--- src/rtl/mem_access_ctrl.sv ---
// Memory access sequencer for the LC-3b datapath: arbitrates fetch vs. data
// requests, drives MAR load and memory strobes, and returns data/err to the owner.
module mem_access_ctrl #(
  parameter int unsigned MEM_TIMEOUT = 15,
  parameter int unsigned CNT_W       = 4
) (
  input  logic        clk,
  input  logic        reset,
  input  logic        if_req,
  input  logic [15:0] if_addr,
  output logic        if_done,
  output logic        if_err,
  output logic [15:0] if_rdata,
  input  logic        dm_req,
  input  logic [15:0] dm_addr,
  input  logic        dm_size,
  input  logic        dm_write,
  input  logic [15:0] dm_wdata,
  output logic        dm_done,
  output logic        dm_err,
  output logic [15:0] dm_rdata,
  output logic        LD_MAR,
  output logic [15:0] mar_in,
  output logic        mar_size,
  output logic        mar_write,
  output logic        mem_en,
  output logic        mem_we_lo,
  output logic        mem_we_hi,
  output logic [15:0] mem_wdata,
  input  logic [15:0] mem_rdata,
  input  logic        mem_ready,
  output logic        busy
);

  typedef enum logic [1:0] {IDLE, LOAD, MEM_WAIT, RESP} state_t;

  localparam logic [CNT_W:0] TIMEOUT_V = (CNT_W+1)'(MEM_TIMEOUT);

  state_t           state_q;
  logic             owner_q;   // 1 = data requester, 0 = fetch
  logic [15:0]      addr_q;
  logic             size_q;
  logic             write_q;
  logic [15:0]      wdata_q;
  logic [CNT_W-1:0] cnt_q;
  logic             ld_mar_q, mem_en_q, we_lo_q, we_hi_q;
  logic [15:0]      mar_in_q, mem_wdata_q, rdata_q;
  logic             mar_size_q, mar_write_q;
  logic             if_done_q, dm_done_q, err_q;

  logic [CNT_W:0]   cnt_next_d;
  logic             timeout_d;
  logic             grant_dm_d;
  logic [15:0]      grant_addr_d;
  logic             grant_size_d;

  always_comb begin
    cnt_next_d   = {1'b0, cnt_q} + (CNT_W+1)'(1);
    timeout_d    = (MEM_TIMEOUT != 0) && (cnt_next_d == TIMEOUT_V);
    grant_dm_d   = dm_req;
    grant_addr_d = dm_req ? dm_addr : if_addr;
    grant_size_d = dm_req ? dm_size : 1'b1;
  end

  always_ff @(posedge clk) begin
    if (reset) begin
      state_q     <= IDLE;
      owner_q     <= 1'b0;
      addr_q      <= '0;
      size_q      <= 1'b0;
      write_q     <= 1'b0;
      wdata_q     <= '0;
      cnt_q       <= '0;
      ld_mar_q    <= 1'b0;
      mem_en_q    <= 1'b0;
      we_lo_q     <= 1'b0;
      we_hi_q     <= 1'b0;
      mar_in_q    <= '0;
      mar_size_q  <= 1'b0;
      mar_write_q <= 1'b0;
      mem_wdata_q <= '0;
      rdata_q     <= '0;
      err_q       <= 1'b0;
      if_done_q   <= 1'b0;
      dm_done_q   <= 1'b0;
    end else begin
      ld_mar_q  <= 1'b0;
      mem_en_q  <= 1'b0;
      we_lo_q   <= 1'b0;
      we_hi_q   <= 1'b0;
      if_done_q <= 1'b0;
      dm_done_q <= 1'b0;
      case (state_q)
        IDLE: begin
          if (dm_req || if_req) begin
            owner_q <= grant_dm_d;
            addr_q  <= grant_addr_d;
            size_q  <= grant_size_d;
            write_q <= grant_dm_d & dm_write;
            wdata_q <= dm_wdata;
            // Misaligned word accesses never reach the MAR or memory.
            if (grant_size_d && grant_addr_d[0]) begin
              state_q   <= RESP;
              err_q     <= 1'b1;
              rdata_q   <= '0;
              dm_done_q <= grant_dm_d;
              if_done_q <= ~grant_dm_d;
            end else begin
              state_q     <= LOAD;
              ld_mar_q    <= 1'b1;
              mar_in_q    <= grant_addr_d;
              mar_size_q  <= grant_size_d;
              mar_write_q <= grant_dm_d & dm_write;
            end
          end
        end
        LOAD: begin
          state_q     <= MEM_WAIT;
          cnt_q       <= '0;
          mem_en_q    <= 1'b1;
          we_lo_q     <= write_q & (size_q | ~addr_q[0]);
          we_hi_q     <= write_q & (size_q |  addr_q[0]);
          mem_wdata_q <= size_q ? wdata_q : {wdata_q[7:0], wdata_q[7:0]};
        end
        MEM_WAIT: begin
          cnt_q <= cnt_next_d[CNT_W-1:0];
          if (mem_ready || timeout_d) begin
            state_q   <= RESP;
            err_q     <= ~mem_ready;
            dm_done_q <= owner_q;
            if_done_q <= ~owner_q;
            if (!mem_ready || write_q)
              rdata_q <= '0;
            else if (size_q)
              rdata_q <= mem_rdata;
            else
              rdata_q <= {8'h00, addr_q[0] ? mem_rdata[15:8] : mem_rdata[7:0]};
          end else begin
            mem_en_q <= 1'b1;
            we_lo_q  <= we_lo_q;
            we_hi_q  <= we_hi_q;
          end
        end
        RESP: begin
          state_q <= IDLE;
        end
        default: state_q <= IDLE;
      endcase
    end
  end

  assign LD_MAR    = ld_mar_q;
  assign mar_in    = mar_in_q;
  assign mar_size  = mar_size_q;
  assign mar_write = mar_write_q;
  assign mem_en    = mem_en_q;
  assign mem_we_lo = we_lo_q;
  assign mem_we_hi = we_hi_q;
  assign mem_wdata = mem_wdata_q;
  assign if_done   = if_done_q;
  assign dm_done   = dm_done_q;
  assign if_err    = if_done_q & err_q;
  assign dm_err    = dm_done_q & err_q;
  assign if_rdata  = if_done_q ? rdata_q : 16'h0000;
  assign dm_rdata  = dm_done_q ? rdata_q : 16'h0000;
  assign busy      = (state_q != IDLE);

endmodule
--- config.mk ---
export PLATFORM = asap7
export DESIGN_NAME = mem_access_ctrl
export DESIGN_NICKNAME = d
export VERILOG_FILES = /design/src/rtl/mem_access_ctrl.sv
export SDC_FILE = /design/constraint.sdc
export NUM_CORES = 1
export LEC_CHECK = 0
export ABC_AREA = 1
export BUFFER_PORTS_ARGS = -buffer_cell BUFx2_ASAP7_75t_R
export CORE_MARGIN = 0.75
export CORE_UTILIZATION = 40
export CORNER = WC
export DETAILED_ROUTE_END_ITERATION = 12
export PLACE_DENSITY = 0.65
export SLEW_MARGIN = 40
export SYNTH_ARGS = -nofsm -noshare
export SYNTH_HDL_FRONTEND = slang
export SYNTH_SLANG_ARGS = --single-unit
--- constraint.sdc ---
# times in ps, capacitances in fF
create_clock -name clk -period 730 [get_ports clk]
set_input_delay 109.5 -clock clk [delete_from_list [all_inputs] [get_ports clk]]
set_output_delay 109.5 -clock clk [all_outputs]
set_load 2 [all_outputs]
; ---- After elaboration in Yosys (flattened, before gate mapping)
; Cells that the tools add are included.
[op_classes]
add_sub_neg = 1
eq_ne = 7
n_mux = 35
bitwise = 14
n_reduce_logical = 14
[ops]
columns = operator, count
row1 = $mux 16, 9
row2 = $pmux 16 s2, 1
row3 = $mux 1, 13
row4 = $pmux 1 s2, 6
row5 = $mux 8, 1
row6 = $pmux 2 s4, 1
row7 = $pmux 4 s2, 1
row8 = $not 1->1, 7
row9 = $mux 2, 3
row10 = $ne 2x2->1 const B, 3
row11 = $reduce_bool 2->1, 3
row12 = $add 4x1->5 const B, 1
row13 = $and 1x1->1, 5
row14 = $eq 5x4->1 const B, 1
row15 = $eq 2x2->1 const B, 2
row16 = $reduce_and 2->1, 2
row17 = $reduce_and 4->1, 1
row18 = $logic_or 1x1->1, 3
row19 = $reduce_and 3->1, 1
row20 = $reduce_or 3->1, 1
row21 = $eq 2x1->1 const B, 1
row22 = $logic_not 2->1, 1
row23 = $or 1x1->1, 2
row24 = $logic_and 1x1->1, 1
row25 = $logic_not 1->1, 1
[word_totals]
register_bits = 83
inputBits = 71

; ---- Depth between registers and ports, before layout
; Gate-level depths: netlist of the first run.
[depth]
ltp_word = 5
ltp_mapped = 9

; ---- Worst setup path before layout of the first run
; No wires, ideal clock.
[synth_timing]
path_kind = input to register
from = input port dm_req
to = register rdata_q[6]
arrival_ps = 354.7
required_ps = 700.1
slack_ps = 345.4
path_stages = 7
n_path_buf = 2
path_cell_list = BUFx6f > NAND2x2 > OAI21x1 > OAI21x1 > BUFx6f > OAI21x1 > AOI21x1
[synth_via]
elab_chain_cells = 4
word_cells_on_any_way = 7
classes_between = eq/ne (2) / mux (2) / reduce/logical (3)
[synth_lines]
columns = element, line_no
row1 = "start, declared", 14  ; input logic dm_req,
row2 = $mux 1 / $mux 16 (equally long branches), "62, 61"
row3 = $logic_and 1x1->1, 102  ; if (grant_size_d && grant_addr_d[0]) begin
row4 = $ne 2x2->1 (no source line), n/a
row5 = $reduce_and 4->1 (no source line) (*), n/a
row6 = "end signal, assigned", 135  ; rdata_q <= mem_rdata;
row7 = "end signal, assigned", 137  ; rdata_q <= {8'h00, addr_q[0] ? mem_rdata[15:8] : mem_rdata[7:0]};
row8 = "end, declared", 47  ; logic [15:0] mar_in_q, mem_wdata_q, rdata_q;
; Mark *: on every way between the ends. The rest lies on a longest branch, timed or not.
; A chain may end at the register's enable or synchronous reset.

; ---- Worst setup path in the final report of the first run
[layout_timing]
from = register state_q[0]
to = register rdata_q[3]
[layout_via]
elab_chain_cells = 3
word_cells_on_any_way = 8
classes_between = eq/ne (4) / mux (1) / reduce/logical (3)
[layout_lines]
columns = element, line_no
row1 = "start, declared", 39  ; state_t state_q;
row2 = "start signal, assigned", 67  ; state_q <= IDLE;
row3 = "start signal, assigned", 103  ; state_q <= RESP;
row4 = "start signal, assigned", 109  ; state_q <= LOAD;
row5 = $eq 2x2->1 / $logic_not 2->1 (equally long branches), 93  ; case (state_q)
row6 = $ne 2x2->1 (no source line) / $reduce_bool 2->1 (equally long branches), n/a
row7 = $reduce_and 4->1 (no source line), n/a
; Parallel ways exist; a longest one is shown, timed or not.

==> flow_summary_export.csv, run 1 <==
group,metric,value,unit
clock_network,cts_hold_buf,0,
sta,slew_headroom,44.1,%
global_route,grt-ovfl-total,0,
run_status,status,"finished, final reports clean",
routing,drt-initial-drc-count,66,
sta,worst_slew_pin_slew,179,ps
clock_network,numCtsBuffers,9,
hold_path,whs_path_depth,2,
sta,hold_viol_final,0,
final_layout,final_cell_mix,"BUFx2, INVx1, DFFHQNx1",
floorplan,core,156,sq um
clock_network,htreeDepth,3,
routing,wl_m3,571,microns
final_layout,diodes,0,
clock_network,clkTransAtPathRegs,39,ps
pwr,ir_drop,1160,uV
final_layout,fin_area,75.7,sq um
global_route,grt_start_max_net_pins,45,
place,port_buffers,145,
routing,vias,4538,
worst_setup_path,r2r_cells,7,
routing,via_per_inst,6.03,
floorplan,fp.dieH,14.1,microns
sta,slew_violations,0,
place,dp_cells,734,
floorplan,die_w,14.1,microns
sta,fmax,1960,MHz
final_layout,multi_input_area,31.2,sq um
routing,wl_per_cell,1.71,microns
pwr,internal-power,191,uW
worst_setup_path,crit_arrival,584,ps
sta,fin_tns_setup,0,ps
floorplan,initial_utilization,40.6,%
yosys,ys_ff_latch,83,
pwr,swShare,30.7,%
clock_network,clkSinkCount,83,
routing,route.detailed.drc,0,
sta,setup_violations,0,
place,place_congestion,0.544,
clock_network,post_cts_resized,0,
global_route,grt_pass1_wl,2090,microns
routing,drtPass1Iterations,3,
clock_network,clk_latency,94,ps
yosys,syn_nets,602,
final_layout,nets,726,
sta,worst_slack,220,ps
floorplan,rows,46,
hold_path,hp-start,"dm_wdata[6]",
clock_network,clockRootBuffer,"BUFx4",
yosys,seq_area_frac_synth,38.3,%
worst_setup_path,crit_required,803,ps
floorplan,pin_count,146,
pwr,power_density,3660,mW/mm^2
worst_setup_path,worstSetupPathType,"reg -> reg",
job,cap_violations,0,
clock_network,postCtsSetupRepairBufs,0,
routing,ant_nets,0,
sta,rsz0062_at_grt,"false",
yosys,netlist_area,63.2,sq um
yosys,synth_cell_types,24,
pwr,p_leak,940,nW
worst_setup_path,worstReg2RegStart,"state_q[0]$_SDFFE_PP0P_",
final_layout,final_common_cell,"BUFx2",
global_route,track_usage,8.17,%
yosys,yosys_warnings,1,
final_layout,synthToLayoutAreaGrowth,19.7,%
routing,drt-total-wl,1290,microns
worst_setup_path,crit_path_end_kind,"register",
pwr,power_frac_comb,26.7,%
sta,hold_ws,46.6,ps
sta,fin_skew,6.42,ps
hold_path,hold_class,"in -> reg",
worst_setup_path,reg2reg_slack,220,ps
final_layout,drive_gt1_share,42.3,%
pwr,clock_power_share,26.5,%
final_layout,fin_cells,752,
clock_network,cts_tree,"done",
global_route,grt_pass1_vias,4561,
yosys,syn_inst,531,
pwr,sequentialPowerShare,46.8,%
floorplan,dieArea,198,sq um
clock_network,cts_buffer_depth,2,
sta,period_needed,510,ps
place,postPlaceCellArea,73.5,sq um
final_layout,seq_area,24.2,sq um
place,place_ws,186,ps
worst_setup_path,cp_max_fo,12,
worst_setup_path,cp-start-kind,"register",
place,dpl.hpwl,996,microns
worst_setup_path,reg2reg_to,"rdata_q[3]$_SDFFE_PP0P_",
pwr,net-switching-power,85.2,uW
routing,dr_wl_m4,135,microns
sta,period_share,69.9,%
routing,top_layer_used,"M5",
final_layout,nFillCells,838,
routing,m2_length,533,microns
hold_path,hold_end,"wdata_q[6]$_SDFFE_PP0P_",
yosys,syn_area_per_cell,0.119,sq um
layer usage:
metal / GRT usage (%) / up-vias
M7: 0 / -
M6: 0 / 0
M5: 2.34 / 0
M4: 3.72 / 59
M3: 15.2 / 242
M2: 18.8 / 2309
M1: - / 1928
through the flow:
stage               utilization, %  power, mW
global route                  48.7      0.287
global placement              47.2      0.208
CTS                           48.5      0.279
floorplan                        -      0.195
detailed placement            47.3      0.208
finish                        48.7      0.277
power by group through the flow:
stage	Clock [mW]	Combinational (mW)	Sequential, mW
after floorplan	0	0.0632	0.132
after global placement	0	0.0732	0.134
after detailed placement	0	0.0738	0.134
after CTS	0.0746	0.0741	0.130
after global routing	0.0781	0.0783	0.130
final	0.0736	0.0741	0.130
synthesized netlist by cell type:
| cell | n | share of area [%] |
|---|---|---|
| INVx1 | 88 | 6.1 |
| DFFHQNx1 | 83 | 38 |
| OA21x2 | 64 | 10 |
| NOR2x1 | 53 | 7.3 |
| AOI21x1 | 40 | 7.4 |
| AO21x1 | 38 | 5.3 |
| OAI21x1 | 36 | 6.6 |
| BUFx2 | 30 | 3.5 |
| NAND2x1 | 23 | 3.2 |
| AND2x2 | 21 | 2.9 |
| OR3x1 | 17 | 2.4 |
| OA211x2 | 9 | 1.7 |
| BUFx6f | 6 | 1.4 |
| BUFx3 | 4 | 0.55 |
| INVx2 | 4 | 0.37 |
| AND3x1 | 3 | 0.42 |
| NAND2x2 | 3 | 0.69 |
| NOR2x2 | 3 | 0.69 |
| AND4x1 | 1 | 0.16 |
| BUFx4f | 1 | 0.18 |
| BUFx5 | 1 | 0.18 |
| INVx3 | 1 | 0.12 |
| NAND3x1 | 1 | 0.25 |
| OR2x2 | 1 | 0.14 |
worst max-delay path: stages, from the launching register on:
cell      delay (ps)
DFFHQNx1         147
INVx3             36
NOR2x2            38
INVx2             44
OAI21x1           84
BUFx2             87
OAI21x1           27
AOI21x1           22
flip-flops by register name, indices dropped and copies added (netlist names):
name and cells:
mem_we_hi 1, cnt_q 4, rdata_q 16, dm_done 1, mar_in 16, mem_wdata 16
addr_q 1, mem_en 1, if_done 1, wdata_q 16, size_q 1, mar_size 1
write_q 1, owner_q 1, mar_write 1, mem_we_lo 1, err_q 1, state_q 2
LD_MAR 1
worst max-delay path by stage:
stage          slack, ps                     from  depth (start not counted)                       to
3_5_place_dp         186                   dm_req                          7   addr_q[0]$_SDFFE_PP0P_
5_1_grt              194  state_q[0]$_SDFFE_PP0P_                          7  rdata_q[4]$_SDFFE_PP0P_
2_1_floorplan        345                   dm_req                          7  rdata_q[6]$_SDFFE_PP0P_
6_report             220  state_q[0]$_SDFFE_PP0P_                          7  rdata_q[3]$_SDFFE_PP0P_
4_1_cts              202       if_done$_SDFF_PP0_                          3             if_rdata[15]
3_3_place_gp         188                   dm_req                          8   mar_in[1]$_SDFFE_PP0P_
area by class of cell:
cell class	count	share of cell area (%)
clock buffer	12	2.16
multi-input combinational	313	41.3
sequential	83	32.0
clock inverter	4	0.462
timing repair buffer	155	15.0
inverter	93	5.57
tap	92	3.54
cells by family after synthesis:
group | count (synthesis) | synth area share, %
flip-flops | 83 | 38.3
buffers and inverters | 135 | 12.3
AND/OR/NAND/NOR | 126 | 18.1
AO/OA/AOI/OAI | 187 | 31.3
Note: power is estimated with default switching activity, not from simulation.
==> run 2: changes to the inputs <==
- ABC_AREA: 1 -> 0
- clock period: 730 -> 470 ps (I/O delays scaled with it)
==> flow_summary_export.csv, run 2 <==
group,metric,value,unit
place,postPlaceCellArea,69.1,sq um
floorplan,initial_utilization,40.2,%
yosys,synth.largest_area_cell,"DFFHQNx1",
worst_setup_path,crit_path_end_kind,"output pin",
worst_setup_path,worstReg2RegStart,"state_q[1]$_SDFFE_PP0P_",
floorplan,die_w,14.0,microns
hold_path,hold_end,"rdata_q[15]$_SDFFE_PP0P_",
pwr,p_leak,873,nW
place,dp_cells,678,
clock_network,cts_tree,"done",
worst_setup_path,crit_required,400,ps
worst_setup_path,cp-start-kind,"register",
sta,setup_violations,0,
clock_network,post_cts_resized,0,
routing,wl_per_cell,1.89,microns
global_route,grt-ovfl-total,0,
sta,slew_violations,0,
sta,period_share,92.4,%
floorplan,pin_count,146,
place,dpl.hpwl,994,microns
worst_setup_path,reg2reg_slack,56,ps
worst_setup_path,worstSetupPathType,"reg -> out",
routing,via_per_inst,6.56,
routing,vias,4553,
global_route,grt_pass1_vias,4409,
clock_network,numCtsBuffers,9,
yosys,seq_area_frac_synth,38.8,%
clock_network,cts_hold_buf,0,
worst_setup_path,path_cells,"BUFx3 -> NOR2x1 -> BUFx2",
worst_setup_path,reg2reg_to,"mar_in[4]$_SDFFE_PP0P_",
global_route,grt_pass1_wl,2070,microns
hold_path,hold_class,"in -> reg",
sta,fmax,2300,MHz
floorplan,rows,46,
worst_setup_path,cp_max_fo,13,
run_status,status,"finished, final reports clean",
floorplan,fp.dieH,14.0,microns
sta,rsz0062_at_grt,"false",
worst_setup_path,r2r_cells,4,
clock_network,clkTransAtPathRegs,36,ps
place,place_congestion,0.565,
worst_setup_path,crit_arrival,364,ps
final_layout,fin_area,70.7,sq um
floorplan,dieArea,196,sq um
yosys,synth_common_cells,"DFFHQNx1, INVx1, BUFx2, OA211x2, NOR2x1",
yosys,syn_nets,589,
sta,hold_viol_final,0,
sta,worst_slew_pin_slew,173,ps
place,port_buffers,145,
global_route,grt_start_max_net_pins,28,
worst_setup_path,cpMaxStageDelayCell,"DFFHQNx1",
routing,drtPass1Iterations,4,
pwr,ir_drop,1450,uV
yosys,yosysMostFrequentCell,"DFFHQNx1",
yosys,yosys.area.top_type_share,38.8,%
pwr,power_density,5710,mW/mm^2
floorplan,core,155,sq um
clock_network,clockRootBuffer,"BUFx4",
yosys,synthArstFlopShare,0,%
clock_network,clk_latency,91,ps
worst_setup_path,critPathMaxStageDelay,128,ps
sta,period_needed,434,ps
hold_path,whs_path_depth,2,
final_layout,final_cell_mix,"BUFx2, DFFHQNx1, INVx1",
final_layout,drive_gt1_share,50.0,%
clock_network,cts_buffer_depth,2,
sta,fin_tns_setup,0,ps
final_layout,nFillCells,835,
routing,drt-total-wl,1310,microns
yosys,synth_ff_type,"DFFHQNx1",
final_layout,fin_cells,694,
yosys,synth.area.top_cells,"DFFHQNx1, OA211x2, BUFx2",
global_route,track_usage,8.28,%
clock_network,postCtsSetupRepairBufs,0,
final_layout,seq_area,24.2,sq um
final_layout,synthToLayoutAreaGrowth,13.4,%
sta,slew_headroom,45.9,%
yosys,ys_ff_latch,83,
final_layout,nets,668,
yosys,syn_area_per_cell,0.120,sq um
hold_path,hp-start,"mem_rdata[15]",
final_layout,final_common_cell,"BUFx2",
yosys,netlist_area,62.3,sq um
routing,drt-initial-drc-count,78,
final_layout,multi_input_area,27.2,sq um
clock_network,clkSinkCount,83,
yosys,syn_inst,518,
routing,ant_nets,0,
routing,route.detailed.drc,0,
yosys,yosys_warnings,1,
yosys,synth_cell_types,31,
final_layout,diodes,0,
clock_network,htreeDepth,3,
job,cap_violations,0,
sta,fin_skew,5.36,ps
-- run 2: changes by cell type in the layout (fill, tap and decap cells not counted), moves of 15 or more --
cell	delta
OA21x2	-61
OA211x2	+45
AOI21x1	-35
OAI21x1	-35
OR2x2	+35
AO32x1	+16
OR3x1	-16
NOR2x1	-15
-- run 2: logic make-up (layout without fill, tap and decap cells) --
group	after synthesis	count (layout)	synth area share [%]
and+or+nand+nor	135	135	19.2
AOI/OAI and AO/OA	131	131	24.2
DFF	83	83	38.8
buffers and inverters	168	252	17.5
xor gates and xnor gates	1	1	0.257
-- run 2: metal layers --
| layer | wire length, microns | track usage, % |
|---|---|---|
| M3 | 560 | 15.0 |
| M2 | 529 | 18.8 |
| M6 | 0 | 0 |
| M5 | 69 | 3.50 |
| M7 | 0 | 0 |
| M4 | 151 | 3.51 |
-- run 2: worst max-delay path by stage --
stage,depth (start not counted),end,start,slack (ps)
final,3,if_err,if_done$_SDFF_PP0_,36
after global routing,3,dm_rdata[13],dm_done$_SDFF_PP0_,20
after CTS,3,if_err,if_done$_SDFF_PP0_,33
after detailed placement,5,mar_in[13]$_SDFFE_PP0P_,dm_req,47
after global placement,5,mar_in[12]$_SDFFE_PP0P_,dm_req,53
after floorplan,8,mar_in[10]$_SDFFE_PP0P_,state_q[1]$_SDFFE_PP0P_,57
-- run 2: where the power goes --
part | total (mW) | switching, mW | internal, mW
Combinational | 0.109 | 0.0524 | 0.0556
Clock | 0.0965 | 0.0524 | 0.0440
Sequential | 0.199 | 0.00912 | 0.189
Total | 0.404 | 0.114 | 0.289
-- run 2: layout make-up --
cell class	instances	area share, %
multi-input cells	267	38.5
flip-flops and latches	83	34.2
repair buffers	158	16.4
inverters	78	4.84
well taps	92	3.79
clock buffers	15	2.16
clock inverters	1	0.103
-- run 2: stage by stage --
stage	setup slack [ps]	total power, mW	hold slack [ps]	util (%)
after floorplan	57.2	0.304	74.3	-
after global placement	52.5	0.313	78.7	44.6
after detailed placement	47.3	0.314	80.3	44.6
after CTS	32.8	0.406	5.13	45.7
after global routing	20.4	0.417	1.50	45.7
final	35.5	0.404	9.05	45.7
-- run 2: worst max-delay path: cells and delay by family, from the launching register on --
kind	cells	cell delay, ps
buffers and inverters	2	115
AND/OR/NAND/NOR	1	26
flip-flops	1	128
